File: config.mk
export PLATFORM = ihp-sg13g2
export DESIGN_NAME = pipe_stage_elastic
export DESIGN_NICKNAME = d
export VERILOG_FILES = /design/src/rtl/common_types_pkg.sv /design/src/rtl/pipe_ptr_ctr.sv /design/src/rtl/pipe_stage_elastic.sv
export SDC_FILE = /design/constraint.sdc
export NUM_CORES = 1
export LEC_CHECK = 0
export BUFFER_PORTS_ARGS = -buffer_cell sg13g2_buf_4
export CAP_MARGIN = 20
export CORE_MARGIN = 30
export CORE_UTILIZATION = 50
export CTS_CLUSTER_SIZE = 8
export DETAILED_ROUTE_END_ITERATION = 10
export HOLD_SLACK_MARGIN = 0.12
export MAX_ROUTING_LAYER = Metal4
export PLACE_DENSITY = 0.76
export SETUP_SLACK_MARGIN = 0.02
export SLEW_MARGIN = 20
export SYNTH_ARGS = -nofsm -noshare
export SYNTH_HDL_FRONTEND = slang
export SYNTH_HIERARCHICAL = 1
export SYNTH_SLANG_ARGS = --single-unit
File: constraint.sdc
create_clock -name clk -period 1.7 [get_ports clk]
set_clock_uncertainty 0.15 [all_clocks]
set_input_delay 0.34 -clock clk [delete_from_list [all_inputs] [get_ports clk]]
set_output_delay 0.34 -clock clk [all_outputs]
set_load 0.02 [all_outputs]
File: src/rtl/common_types_pkg.sv
// Shared pipeline payload types and sizing helpers for the elastic stage.
package common_types_pkg;

    typedef struct packed {
        logic [31:0] pc;
        logic [31:0] instr;
    } if_id_t;

    typedef struct packed {
        logic [31:0] pc;
        logic        halt;
        logic [4:0]  rd;
        logic        dread;
        logic        dwrite;
        logic [1:0]  reg_wr_src;
        logic        reg_wr_mem;
        logic        reg_wr_mem_signed;
        logic        branch_pol;
        logic [1:0]  pc_ctrl;
        logic [31:0] rdat2;
        logic [31:0] alu_out;
        logic        alu_zero;
        logic [31:0] pc_plus_imm;
        logic        branch_predict;
        logic [31:0] branch_target;
    } ex_mem_t;

    localparam int unsigned IF_ID_W  = $bits(if_id_t);
    localparam int unsigned EX_MEM_W = $bits(ex_mem_t);

    // Pointer width for a modulo-depth index; a single-entry buffer still needs one bit.
    function automatic int unsigned ptr_w(input int unsigned depth);
        return (depth > 1) ? $clog2(depth) : 1;
    endfunction

endpackage

File: src/rtl/pipe_ptr_ctr.sv
// Modulo-DEPTH pointer with clear and increment; wraps DEPTH-1 -> 0 for any depth.
module pipe_ptr_ctr
    import common_types_pkg::*;
#(
    parameter  int unsigned DEPTH = 2,
    localparam int unsigned PTR_W = ptr_w(DEPTH)
) (
    input  logic             clk,
    input  logic             rst,
    input  logic             clr,
    input  logic             inc,
    output logic [PTR_W-1:0] ptr
);

    localparam logic [PTR_W-1:0] LAST = PTR_W'(DEPTH - 1);

    always_ff @(posedge clk) begin
        if (rst || clr) begin
            ptr <= '0;
        end else if (inc) begin
            ptr <= (ptr == LAST) ? '0 : ptr + PTR_W'(1);
        end
    end

endmodule

File: src/rtl/pipe_stage_elastic.sv
// Valid/ready elastic pipeline stage: DEPTH-entry circular buffer with flush and occupancy.
module pipe_stage_elastic
    import common_types_pkg::*;
#(
    parameter  int unsigned DATA_W     = 32,
    parameter  int unsigned DEPTH      = 2,
    parameter  int unsigned READY_PASS = 0,
    localparam int unsigned CNT_W      = $clog2(DEPTH + 1)
) (
    input  logic              clk,
    input  logic              rst,
    input  logic              flush,
    input  logic              in_valid,
    output logic              in_ready,
    input  logic [DATA_W-1:0] in_data,
    output logic              out_valid,
    input  logic              out_ready,
    output logic [DATA_W-1:0] out_data,
    output logic [CNT_W-1:0]  count,
    output logic              full,
    output logic              empty
);

    localparam int unsigned PTR_W = ptr_w(DEPTH);

    logic [DATA_W-1:0] mem [DEPTH];
    logic [PTR_W-1:0]  rd_ptr;
    logic [PTR_W-1:0]  wr_ptr;
    logic              push;
    logic              pop;

    assign full      = (count == CNT_W'(DEPTH));
    assign empty     = (count == '0);
    assign out_valid = !empty;

    // A full stage may still accept when READY_PASS lets the concurrent pop free a slot.
    always_comb begin
        in_ready = 1'b0;
        if (!rst && !flush) begin
            in_ready = !full || ((READY_PASS != 0) && out_ready);
        end
    end

    assign push = in_valid && in_ready && !flush;
    assign pop  = out_valid && out_ready && !flush;

    pipe_ptr_ctr #(.DEPTH(DEPTH)) u_wr_ptr (
        .clk (clk),
        .rst (rst),
        .clr (flush),
        .inc (push),
        .ptr (wr_ptr)
    );

    pipe_ptr_ctr #(.DEPTH(DEPTH)) u_rd_ptr (
        .clk (clk),
        .rst (rst),
        .clr (flush),
        .inc (pop),
        .ptr (rd_ptr)
    );

    always_ff @(posedge clk) begin
        if (rst || flush) begin
            count <= '0;
        end else if (push && !pop) begin
            count <= count + CNT_W'(1);
        end else if (pop && !push) begin
            count <= count - CNT_W'(1);
        end
    end

    // Storage is deliberately not reset; out_data is qualified by out_valid.
    always_ff @(posedge clk) begin
        for (int unsigned i = 0; i < DEPTH; i++) begin
            if (push && (wr_ptr == PTR_W'(i))) begin
                mem[i] <= in_data;
            end
        end
    end

    always_comb begin
        out_data = mem[0];
        for (int unsigned i = 0; i < DEPTH; i++) begin
            if (rd_ptr == PTR_W'(i)) begin
                out_data = mem[i];
            end
        end
    end

endmodule
File: ihp-sg13g2_excerpts/config.mk
# Excerpt of ihp-sg13g2/config.mk
# The design's config.mk overrides what is set with ?=.
export DONT_USE_CELLS += \
sg13g2_lgcp_1 \
sg13g2_sighold \
sg13g2_slgcp_1 \
sg13g2_dfrbp_2
export IO_PLACER_V ?= Metal2
export IO_PLACER_H ?= Metal3
export CORE_MARGIN ?= 17.5
export PLACE_DENSITY ?= 0.65
export MIN_ROUTING_LAYER    ?= Metal2
export MAX_ROUTING_LAYER    ?= Metal5
File: ihp-sg13g2_excerpts/tech.lef
# Excerpt of ihp-sg13g2/lef/sg13g2_tech.lef
LAYER Metal2
  TYPE ROUTING ;
  DIRECTION VERTICAL ;
  PITCH 0.48 ;
  WIDTH 0.20 ;
END Metal2
LAYER Metal3
  TYPE ROUTING ;
  DIRECTION HORIZONTAL ;
  PITCH 0.42 ;
  WIDTH 0.20 ;
END Metal3
LAYER Metal4
  TYPE ROUTING ;
  DIRECTION VERTICAL ;
  PITCH 0.48 ;
  WIDTH 0.20 ;
END Metal4
LAYER Metal5
  TYPE ROUTING ;
  DIRECTION HORIZONTAL ;
  PITCH 0.42 ;
  WIDTH 0.20 ;
END Metal5
# Excerpt of ihp-sg13g2/lef/sg13g2_stdcell.lef
SITE CoreSite
  CLASS CORE ;
  SIZE 0.48 BY 3.78 ;
END CoreSite
File: ihp-sg13g2_excerpts/setRC.tcl
# Excerpt of ihp-sg13g2/setRC.tcl
# Resistance in kohm and capacitance in pF, per um of wire. Final timing uses extracted values instead.
set_layer_rc -layer Metal2 -resistance 2.53519E-03 -capacitance 1.69121E-04
set_layer_rc -layer Metal3 -resistance 1.54329E-03 -capacitance 1.82832E-04
set_layer_rc -layer Metal4 -resistance 6.31424E-04 -capacitance 1.66454E-04
set_layer_rc -layer Metal5 -resistance 6.84051E-04 -capacitance 8.57431E-05
set_wire_rc -signal -resistance 2.07259E-03 -capacitance 1.73072E-04
set_wire_rc -clock -resistance 2.48603E-03 -capacitance 1.44812E-04
File: ihp-sg13g2_excerpts/cells.lib
/* An excerpt, not the whole library; the values are those that the flow read. It holds, for a
   selection of cell families, the type with the most instances after synthesis of run 1. Some cells
   of the worst setup path after layout of run 1 are included. Some of that path's arcs have their
   delay table, with only the index points near the path's slews and loads. Of an arc's conditions,
   only those that set its delay on the path are kept. The other tables are samples, cut to their
   first index points. Other cells, attributes and tables are omitted. */
/* ihp-sg13g2/lib/sg13g2_stdcell_typ_1p20V_25C.lib */
library (sg13g2_stdcell_typ_1p20V_25C) {
  delay_model : table_lookup;
  capacitive_load_unit (1,pf);
  leakage_power_unit : "1pW";
  time_unit : "1ns";
  voltage_unit : "1V";
  nom_temperature : 25;
  nom_voltage : 1.2;
  operating_conditions (sg13g2_stdcell_typ_1p20V_25C) {
    process : 1;
    temperature : 25;
    voltage : 1.2;
  }
  power_lut_template (POWER_7x7ds1) {
    variable_1 : input_transition_time;
    variable_2 : total_output_net_capacitance;
  }
  lu_table_template (TIMING_DELAY_7x7ds1) {
    variable_1 : input_net_transition;
    variable_2 : total_output_net_capacitance;
  }
  power_lut_template (passive_POWER_7x1ds1) {
    variable_1 : input_transition_time;
  }
  cell (sg13g2_buf_1) {
    area : 7.2576;
    pin (X) {
      direction : "output";
      function : "A";
      timing () {
        related_pin : "A";
        timing_sense : positive_unate;
        timing_type : combinational;
        cell_fall (TIMING_DELAY_7x7ds1) {
          index_1 ("0.0186, 0.0966, 0.174");
          index_2 ("0.001, 0.0234");
          values ( \
            "0.0526983, 0.107891", \
            "0.0854813, 0.142136", \
            "0.105421, 0.163464" \
          );
        }
      }
    }
    pin (A) {
      direction : "input";
      capacitance : 0.00226339;
    }
  }
  cell (sg13g2_buf_4) {
    area : 14.5152;
    pin (X) {
      direction : "output";
      function : "A";
      timing () {
        related_pin : "A";
        timing_sense : positive_unate;
        timing_type : combinational;
        cell_fall (TIMING_DELAY_7x7ds1) {
          index_1 ("0.0186, 0.0966");
          index_2 ("0.001, 0.0936, 0.156");
          values ( \
            "0.0624446, 0.126646, 0.162059", \
            "0.0998451, 0.165055, 0.200625" \
          );
        }
      }
    }
    pin (A) {
      direction : "input";
      capacitance : 0.00370215;
    }
  }
  cell (sg13g2_buf_8) {
    area : 23.5872;
    cell_leakage_power : 692.69;
    pin (X) {
      direction : "output";
      function : "A";
    }
    pin (A) {
      direction : "input";
      capacitance : 0.00856578;
    }
  }
  cell (sg13g2_dfrbpq_1) {
    area : 48.9888;
    cell_leakage_power : 510.516;
    pin (Q) {
      direction : "output";
      function : "IQ";
    }
    pin (CLK) {
      direction : "input";
      capacitance : 0.00276968;
      internal_power () {
        rise_power (passive_POWER_7x1ds1) {
          index_1 ("0.0186, 0.0966, 0.174");
          values ( \
            "0.0110468, 0.0106605, 0.0106869" \
          );
        }
      }
    }
    pin (D) {
      direction : "input";
      capacitance : 0.00141962;
    }
    pin (RESET_B) {
      direction : "input";
      capacitance : 0.00508666;
    }
    ff (IQ,IQN) {
      clear : "RESET_B'";
      clocked_on : "CLK";
      next_state : "D";
    }
  }
  cell (sg13g2_dlygate4sd3_1) {
    area : 16.3296;
    pin (X) {
      direction : "output";
      function : "A";
      timing () {
        related_pin : "A";
        timing_sense : positive_unate;
        timing_type : combinational;
        cell_fall (TIMING_DELAY_7x7ds1) {
          index_1 ("0.0186, 0.0966");
          index_2 ("0.001, 0.0234");
          values ( \
            "0.35893, 0.437052", \
            "0.402075, 0.480173" \
          );
        }
      }
    }
    pin (A) {
      direction : "input";
      capacitance : 0.00150175;
    }
  }
  cell (sg13g2_mux2_1) {
    area : 18.144;
    cell_leakage_power : 246.339;
    pin (X) {
      direction : "output";
      function : "(!S*A0)+(S*A1)";
      timing () {
        related_pin : "S";
        timing_sense : negative_unate;
        timing_type : combinational;
        when : "(A0 * !A1)";
        cell_fall (TIMING_DELAY_7x7ds1) {
          index_1 ("0.174, 0.3294");
          index_2 ("0.001, 0.0234");
          values ( \
            "0.193266, 0.259153", \
            "0.223782, 0.289763" \
          );
        }
      }
      internal_power () {
        related_pin : "S";
        rise_power (POWER_7x7ds1) {
          index_1 ("0.0186, 0.0966");
          index_2 ("0.001, 0.0234");
          values ( \
            "0.00907677, 0.00945737", \
            "0.00898543, 0.00934673" \
          );
        }
      }
    }
    pin (A0) {
      direction : "input";
      capacitance : 0.00278055;
    }
    pin (A1) {
      direction : "input";
      capacitance : 0.00288461;
    }
    pin (S) {
      direction : "input";
      capacitance : 0.00505031;
    }
  }
  cell (sg13g2_nor3_2) {
    area : 16.3296;
    cell_leakage_power : 185.71;
    pin (Y) {
      direction : "output";
      function : "!(A+B+C)";
      timing () {
        related_pin : "B";
        timing_sense : negative_unate;
        timing_type : combinational;
        cell_rise (TIMING_DELAY_7x7ds1) {
          index_1 ("0.0186, 0.0966");
          index_2 ("0.001, 0.0468");
          values ( \
            "0.0646975, 0.269395", \
            "0.0892436, 0.298488" \
          );
        }
      }
    }
    pin (A) {
      direction : "input";
      capacitance : 0.00575969;
    }
    pin (B) {
      direction : "input";
      capacitance : 0.0057518;
    }
    pin (C) {
      direction : "input";
      capacitance : 0.00557185;
    }
  }
  cell (sg13g2_or2_2) {
    area : 10.8864;
    pin (X) {
      direction : "output";
      function : "(A+B)";
      timing () {
        related_pin : "B";
        timing_sense : positive_unate;
        timing_type : combinational;
        cell_fall (TIMING_DELAY_7x7ds1) {
          index_1 ("0.0186, 0.0966");
          index_2 ("0.001, 0.0468");
          values ( \
            "0.114227, 0.192783", \
            "0.148559, 0.22736" \
          );
        }
      }
    }
    pin (A) {
      direction : "input";
      capacitance : 0.00245609;
    }
    pin (B) {
      direction : "input";
      capacitance : 0.00228363;
    }
  }
}
[After elaboration in Yosys (flattened, before gate mapping)]
Memories as Yosys holds them, arrays and structs flattened.
Cells that the tools add are included.
Operators by class
  add/subtract/negate cells: 4
  equality and inequality tests: 1
  muxes and demuxes: 13
  bitwise gates (word level): 1
  reductions and logical operators: 19
Operators with widths (number)
  $mux 32: 2
  $reduce_or 32->1: 1
  $logic_and 1x1->1: 9
  $mux 1: 9
  $logic_not 1->1: 6
  $mux 2: 2
  $add 1x1->1 const B: 2
  $add 2x1->2 const B: 1
  $eq 2x2->1 const B: 1
  $logic_not 2->1: 1
  $reduce_bool 2->1: 1
  $sub 2x1->2 const B: 1
  $logic_or 1x1->1: 1
  $not 1->1: 1
Storage, ports and cells
  register bits: 4
  bits in writable memories: 64
  bits of input ports: 37
  logic and storage cells: 42
  memories: 1
Memory list
  mem: depth 2, width 32, read ports 2, clocked after Yosys merged registers in 0, wr ports 1, line pipe_stage_elastic.sv:26  | logic [DATA_W-1:0] mem [DEPTH];

[Depth between registers and ports, before layout]
Gate-level depths: netlist of run 1.
  depth after elaboration: 10
  gate-level depth with buffers: 6
  depth with buffers taken out: 5

[Cells and area by module]
Netlist of run 1, hierarchy kept.
By module, submodules not included
  pipe_stage_elastic: times used 1, cells each 199, area an instance 5412.3 µm², sequential area each 3233.3 µm²
  pipe_ptr_ctr: times used 2, cells each 4, area an instance 87.1 µm², sequential area each 49.0 µm²

[Worst setup path after synthesis of run 1]
Ideal clock, no wire load.
  kind: input -> register
  start point: input port flush
  end point: memory mem[1][1], in the netlist mem[0][33]
  library setup time: 122 ps
  arrival: 1051 ps
  required time: 1428 ps
  path slack: 377 ps
  cell stages on the path: 5
  path buffers: 2
  path through: or2_1 -> buf_4 -> nor3_2 -> buf_8 -> mux2_1
On the way
  cells in the longest elaborated chain, start to end: 10
  elaborated cells on any way between the ends: 14
  those cells by class: 7 x mux; 7 x reduce/logical
Ends and longest elaborated chain
  start, declared: line pipe_stage_elastic.sv:12  | input logic flush,
  $logic_not 1->1 (*): line pipe_stage_elastic.sv:39, pipe_stage_elastic.sv:44
  $logic_and 1x1->1: line pipe_stage_elastic.sv:39  | if (!rst && !flush) begin
  $mux 1: line pipe_stage_elastic.sv:39
  $logic_and 1x1->1: line pipe_stage_elastic.sv:44  | assign push = in_valid && in_ready && !flush;
  $logic_and 1x1->1 (*): line pipe_stage_elastic.sv:44
  $logic_and 1x1->1: line pipe_stage_elastic.sv:76  | if (push && (wr_ptr == PTR_W'(i))) begin
  $mux 1: line pipe_stage_elastic.sv:76
  $mux 1 (implied by the code): line pipe_stage_elastic.sv:77  | mem[i] <= in_data;
  $reduce_or 32->1 (no line)
  $mux 1 (no line)
  end, declared: line pipe_stage_elastic.sv:26
Mark *: on every way between the ends. The rest lies on a longest branch, timed or not.

[Final worst setup path of run 1]
Same ends and word-level chain as after synthesis.

[Cells and area after synthesis of run 1, for the excerpt's cell types]
Instances and area
  mux2_1: number 95, total area 1723.7 µm²
  dfrbpq_1: number 68, total area 3331.2 µm²
  buf_8: number 6, total area 141.5 µm²
  buf_1: number 4, total area 29.0 µm²
  nor3_2: number 3, total area 49.0 µm²
  buf_4: number 2, total area 29.0 µm²
  other types (15): number 29, total area 283.0 µm²
  all cells: number 207, total area 5586.5 µm²

[Slew, load and delay along the final worst setup path of run 1]
Extracted parasitics: loads include the wires, and delays are computed at the effective capacitance, not at the whole load.
Launch
  kind: input -> register
  arrival at the input port: 0.3400 ns
Arcs
  dlygate4sd3_1: arc A -> X, edge in and out fall -> fall, wire delay to the input 0.0001 ns, input slew 0.0001 ns, fanout 1, output load 0.0066 pF, arc delay 0.3682 ns
  buf_4: arc A -> X, edge in and out fall -> fall, wire delay to the input 0.0001 ns, input slew 0.0468 ns, fanout 4, output load 0.0238 pF, arc delay 0.0917 ns
  or2_2: arc B -> X, edge in and out fall -> fall, wire delay to the input 0.0002 ns, input slew 0.0326 ns, fanout 4, output load 0.0140 pF, arc delay 0.1427 ns
  buf_1: arc A -> X, edge in and out fall -> fall, wire delay to the input 0.0001 ns, input slew 0.0478 ns, fanout 3, output load 0.0141 pF, arc delay 0.0976 ns
  nor3_2: arc B -> Y, edge in and out fall -> rise, wire delay to the input 0.0001 ns, input slew 0.0525 ns, fanout 3, output load 0.0190 pF, arc delay 0.1565 ns
  buf_1: arc A -> X, edge in and out rise -> rise, wire delay to the input 0.0001 ns, input slew 0.1510 ns, fanout 8, output load 0.0593 pF, arc delay 0.2642 ns
  mux2_1: arc S -> X, edge in and out rise -> fall, wire delay to the input 0.0002 ns, input slew 0.2456 ns, fanout 1, output load 0.0031 pF, arc delay 0.2135 ns
At the end point
  arrival: 1.6754 ns
  required time: 1.7538 ns
  path slack: 0.0784 ns

==> results of run 1 <==
layout make-up:
type / count / area (um2) / share of cell area [%]
Clock buffer: 17 / 391.9 / 4.825
Timing Repair Buffer: 125 / 1805 / 22.22
Tie cell: 68 / 493.5 / 6.075
Inverter: 3 / 16.33 / 0.2010
Clock inverter: 12 / 65.32 / 0.8041
Sequential cell: 68 / 3331 / 41.01
Multi-Input combinational cell: 121 / 2019 / 24.86
flip-flops by register name (all words and copies together), names as in the netlist:
name,count
u_wr_ptr/ptr,1
count,2
mem,64
u_rd_ptr/ptr,1
power groups by stage:
stage | combinational [mW] | sequential (mW) | clock, mW
global placement | 0.621 | 2.55 | 0
global route | 0.725 | 2.55 | 1.26
detailed placement | 0.627 | 2.55 | 0
CTS | 0.682 | 2.53 | 1.20
floorplan | 0.350 | 2.52 | 0
finish | 0.671 | 2.53 | 1.16
per-layer routing:
metal   share of wire [%]  wire [um]
Metal3                 42       4361
Metal4               0.74         76
Metal2                 57       5830
Metal5                  0          0
worst max-delay path, delay by kind of cell:
family                 cells  cell delay (ps)
buffers and inverters      4              820
multiplexers               1              210
AND/OR/NAND/NOR            2              300
final timing paths:
path / from / end / cells past startpoint
hold / removal: in_valid / count[0]$_SDFFE_PP0P_ / 4
setup reg to reg: count[1]$_SDFFE_PP0P_ / u_wr_ptr/ptr$_SDFFE_PP0P_ / 5
hold reg to reg: mem[0][13]$_DFFE_PP_ / mem[0][13]$_DFFE_PP_ / 1
setup / recovery: flush / mem[0][33]$_DFFE_PP_ / 7
cells in the mapped netlist (all sizes together):
cell type | number | area, um2
nand3 | 1 | 9.072
nor2 | 3 | 21.77
a22oi | 1 | 10.85
inv | 3 | 16.33
nor2b | 1 | 12.70
and2 | 2 | 18.14
nand2 | 1 | 7.258
nor3 | 5 | 67.13
dfrbpq | 68 | 3331
or4 | 1 | 14.52
tiehi | 3 | 21.77
a21oi | 3 | 27.22
buf | 12 | 199.6
mux2 | 97 | 1764
xnor2 | 2 | 29.03
or2 | 2 | 18.14
nand2b | 2 | 18.14
kinds of logic (layout without fill, tap and decap cells):
| logic type | after synthesis | in the layout |
|---|---|---|
| compound gates | 4 | 4 |
| xor+xnor | 2 | 2 |
| buf+inv | 15 | 157 |
| flops | 68 | 68 |
| mux | 97 | 97 |
| other cells | 3 | 68 |
| simple gates | 18 | 18 |
layout by cell type (no fill, tap or decap), drive strengths merged:
cell type | synthesis | routed
a21oi | 3 | 3
nor3 | 5 | 5
mux2 | 97 | 97
or2 | 2 | 2
nor2b | 1 | 1
dlygate4sd3 | 0 | 35
buf | 12 | 107
nand3 | 1 | 1
nor2 | 3 | 3
or4 | 1 | 1
nand2b | 2 | 2
inv | 3 | 15
a22oi | 1 | 1
dfrbpq | 68 | 68
and2 | 2 | 2
nand2 | 1 | 1
xnor2 | 2 | 2
tiehi | 3 | 68
what timing repair did:
action / CTS / global route
endpoints found under the hold margin: 66 / 0
setup buffers: 0 / 1
hold buffers: 35 / 0
resized for setup: 2 / 2
pin swaps: 0 / 1
endpoints found under the setup margin: 15 / 12
cloned: 0 / 0
==> impl_metrics.toml, run 1 <==
[run_status]
violations = "fanout limit"
status = "finished with violations"

[grt]
use_metal2_pct = 13.27
grt_most_used_layer = "Metal2"
use_metal4_pct = 0
grt_max_degree = 17
antenna_found_initial = 0
grt_pass1_vias = 2213
grt_overflow_total = 0
grt_usage_pct = 7.157
grt_pass1_wl_um = 15750
use_metal3_pct = 7.974

[placed_design]
dpl_cell_area_um2 = 7080
dp_cells = 349
dp_hpwl_um = 7905
pre_cts_ws_ps = 200.3
place.gp.congestion = 0.6480
numPortBuffers = 74

[layout]
final_area_um2 = 8123
fillers = 447
num_antenna_cells = 0
layout.cells.non_filler = 414
synthToLayoutAreaGrowth_pct = 45.40
layout.nets = 441
drive_gt1_share_pct = 26.09
final_util_pct = 75.71

[timing]
slew_headroom_pct = 90.20
finalSetupTns_ps = 0
min_period_ps = 1622
drv_fanout = 1
drv_slew = 0
rsz0062_at_grt = "true"
worst_slew_pin_slew_ps = 245.6
hold_slack_ps = 139.9
hold_violations = 0
fin_ws_ps = 78.45
clock.fmax_ghz = 0.6167
period_share_pct = 95.39
setup_violations = 0

[clock_tree]
cts_root_buf = "buf_4"
cts_tree = "built"
clkLatencyLatePin_ps = 320
htree_levels = 4
cts.clk_slew.worst_paths_ps = 30
cts.sinks = 68
cts_buffers = 17
ctsLongestPathBuffers = 2

[floorplanning]
io_pins = 75
fp.coreArea_um2 = 10730
die_w_um = 165.7
row_count = 27
die_area_um2 = 27460
chipHeight_um = 165.7
nWellTaps = 0
start_util_pct = 52.07

[power_and_ir_drop]
p_leak_nw = 233.3
pwr-share-clk_pct = 26.6
power.density_nw_per_um2 = 537.2
pwr-share-comb_pct = 15.4
finalPower_mw = 4.364
ir_worst_vdd_uv = 4600
power.switching_mw = 0.7665
p_int_mw = 3.597
p_sw_share_pct = 17.57
pwr-share-seq_pct = 58.0

[yosys]
syn_area_um2 = 5587
avgSynthCellArea_um2 = 26.99
synth_cells = 207
yosysSeqAreaShare_pct = 59.63
synth_mux_area_share_pct = 31.57
synth_compound_area_share_pct = 0.6814
synth-xor-area-share_pct = 0.5197
yosysUniqueCellTypes = 21
ys_ff_latch = 68
ys.warnings.count = 5
synth_comb_area_leader = "multiplexers"
synth-simple-area-share_pct = 3.345

[worst_setup_path]
reg2reg_slack_ps = 300
arrival_ps = 1680
cp_slowest_stage_delay_ps = 370
crit_path_start_kind = "input pin"
end_kind = "register"
worst-setup-path-type = "input pin to register"
crit_chain = "dlygate4sd3_1 > buf_4 > or2_2 > buf_1 > nor3_2 > buf_1 > mux2_1"
cpMaxStageDelayCell = "dlygate4sd3_1"
worst_ep_required_time_ps = 1750
path_max_fanout = 8
crit_top_cell = "buf_1"

[drt]
finalWirelength_um = 10270
drt-pass1-iter-count = 4
first_iter_violations = 73
drc_errors = 0
routed_via_density = 4.691
ant_nets = 0
wl_per_cell_um = 24.80
dr_total_vias = 1942

[hold_path]
hp-class = "input pin to register"

[flow_run]
maxCapViolCount = 0
Note: power is estimated with default switching activity, not from simulation.
==> inputs of run 2 (changes only) <==
--- a/config.mk
+++ b/config.mk
@@ -7,7 +7,7 @@
 export LEC_CHECK = 0
 export BUFFER_PORTS_ARGS = -buffer_cell sg13g2_buf_4
 export CAP_MARGIN = 20
-export CORE_MARGIN = 30
+export CORE_MARGIN = 20
 export CORE_UTILIZATION = 50
 export CTS_CLUSTER_SIZE = 8
 export DETAILED_ROUTE_END_ITERATION = 10
@@ -15,7 +15,6 @@
 export MAX_ROUTING_LAYER = Metal4
 export PLACE_DENSITY = 0.76
 export SETUP_SLACK_MARGIN = 0.02
-export SLEW_MARGIN = 20
 export SYNTH_ARGS = -nofsm -noshare
 export SYNTH_HDL_FRONTEND = slang
 export SYNTH_HIERARCHICAL = 1
==> constraint.sdc (replaced) <==
create_clock -name clk -period 1.7 [get_ports clk]
set_clock_uncertainty 0.15 [all_clocks]
set_input_delay 0.255 -clock clk [delete_from_list [all_inputs] [get_ports clk]]
set_output_delay 0.255 -clock clk [all_outputs]
set_load 0.02 [all_outputs]
==> run 2 against run 1 <==
Net effect:
- largest cell class unchanged
- cell count is 1.7% higher
- critical path type unchanged
- the flow still finishes with violations (fanout limit)
- worst setup slack worse by 13 ps
- non-clock buffer count up 7
- highest routed layer unchanged
- core utilization increased by 0.83 points
- critical endpoint is now mem[0][60]$_DFFE_PP_
==> impl_metrics.toml, run 2 (synthesis results as in run 1) <==
[clock_tree]
cts_root_buf = "buf_4"
cts.clk_slew.worst_paths_ps = 30
htree_levels = 4
clkLatencyLatePin_ps = 330
ctsLongestPathBuffers = 2
cts_buffers = 17
cts_setup_buffers = 0
cts_tree = "built"
cts.sinks = 68

[floorplanning]
nWellTaps = 0
die_w_um = 145.7
die_area_um2 = 21230
start_util_pct = 52.07
row_count = 27
fp.coreArea_um2 = 10730
io_pins = 75
chipHeight_um = 145.7

[layout]
drive_gt1_share_pct = 24.94
fillers = 436
largest-register = "mem"
layout.nets = 448
num_antenna_cells = 0
final_common_cell = "mux2_1"
synthToLayoutAreaGrowth_pct = 47.00
final_util_pct = 76.54
layout_top_registers = "mem: 64 flops, count: 2 flops"
largest_reg_flops = 64
final_cell_mix = "mux2_1, buf_4, tiehi, dfrbpq_1, dlygate4sd3_1"

[worst_setup_path]
worst-path-buf-inv = 3
worst-setup-path-type = "input pin to register"
end_kind = "register"
path_max_fanout = 7
startpoint = "flush"
crit_path_start_kind = "input pin"
crit_chain = "dlygate4sd3_1 > buf_4 > or2_1 > nor3_2 > mux2_1 > dlygate4sd3_1"
arrival_ps = 1690
cpMaxStageDelayCell = "dlygate4sd3_1"
crit_top_cell = "dlygate4sd3_1"
worst_ep_required_time_ps = 1760
r2r_start = "count[1]$_SDFFE_PP0P_"
critPathTopFamily = "buffers and inverters"
cp_slowest_stage_delay_ps = 380

[hold_path]
hp-class = "register to register"
min-delay-start = "mem[0][53]$_DFFE_PP_"

[placed_design]
place.gp.congestion = 0.6510
pre_cts_ws_ps = 234.0
numPortBuffers = 74
dp_hpwl_um = 7278

[grt]
antenna_found_initial = 0
grt_max_degree = 17
grt_usage_pct = 9.515
grt_overflow_total = 0
grt_pass1_vias = 2405
grt_pass1_wl_um = 16130

[power_and_ir_drop]
p_int_mw = 3.605
pwr-share-seq_pct = 57.7
p_leak_nw = 232.5
ir_worst_vdd_uv = 3957
p_sw_share_pct = 17.73
power.density_nw_per_um2 = 533.7
pwr-share-comb_pct = 15.5
power.switching_mw = 0.7772
pwr-share-clk_pct = 26.8

[drt]
ant_nets = 0
drc_errors = 0
wl_per_cell_um = 24.00
first_iter_violations = 78
routed_via_density = 4.791
drt-pass1-iter-count = 4
dr_total_vias = 2017
finalWirelength_um = 10110

[timing]
hold_violations = 0
clock.fmax_ghz = 0.6116
fin_ws_ps = 64.97
finalSetupTns_ps = 0
rsz0062_at_grt = "false"
min_period_ps = 1635
slew_headroom_pct = 90.55
drv_slew = 0
period_share_pct = 96.18
setup_violations = 0
worst_slew_pin_slew_ps = 236.9
drv_fanout = 1

[run_status]
violations = "fanout limit"
status = "finished with violations"

[flow_run]
maxCapViolCount = 0
## run 2: power by group through the flow
stage / Sequential (mW) / Combinational, mW / Clock [mW]
3_5_place_dp: 2.55 / 0.619 / 0
3_3_place_gp: 2.55 / 0.612 / 0
5_1_grt: 2.55 / 0.733 / 1.27
2_1_floorplan: 2.52 / 0.350 / 0
4_1_cts: 2.53 / 0.683 / 1.20
6_report: 2.53 / 0.679 / 1.17
## run 2: worst register-to-register path, delay by kind of cell (launching register included)
family                 cells  stage delay (ps)
DFF                        1              220
buffers and inverters      1              380
muxes                      1              210
and+or+nand+nor            2              370
## run 2: final cells by class
| type | count | area, um2 | share of cell area (%) |
|---|---|---|---|
| inverter | 3 | 16.33 | 0.1989 |
| clock buffer | 17 | 391.9 | 4.772 |
| sequential | 68 | 3333 | 40.59 |
| tie | 68 | 493.5 | 6.010 |
| timing repair buffer | 132 | 1894 | 23.07 |
| multi-input combinational | 121 | 2018 | 24.57 |
| clock inverter | 12 | 65.32 | 0.7954 |
## run 2: path summary, 6_finish.rpt
path,to,slack (ps),depth (start not counted)
hold reg to reg,mem[0][53]$_DFFE_PP_,170,1
setup reg to reg,mem[0][60]$_DFFE_PP_,250,4
hold / removal,mem[0][53]$_DFFE_PP_,170,1
setup / recovery,mem[0][60]$_DFFE_PP_,60,6
## run 2: per-layer routing
| metal | global-route usage, % | up-vias | wire length [um] |
|---|---|---|---|
| Metal5 | - | - | 0 |
| Metal4 | 0 | 0 | 69 |
| Metal3 | 10.84 | 14 | 4273 |
| Metal2 | 17.29 | 865 | 5763 |
| Metal1 | - | 1138 | - |
## run 2: stage by stage
stage | cell area, um2 | hold slack (ps) | cells | power [mW]
after global placement | 7082 | 158.2 | 351 | 3.159
after floorplan | 6058 | 148.8 | 272 | 2.872
final | 8212 | 166.0 | 421 | 4.382
after global routing | 8212 | 173.5 | 421 | 4.554
after CTS | 8210 | 169.8 | 421 | 4.419
after detailed placement | 7082 | 159.5 | 351 | 3.173
## run 2: repair_timing
item	4_1_cts	5_1_grt
resized for setup	1	1
setup endpoints to repair	2	3
hold buffers	41	0
pin swaps	0	1
endpoints found under the hold margin	68	0
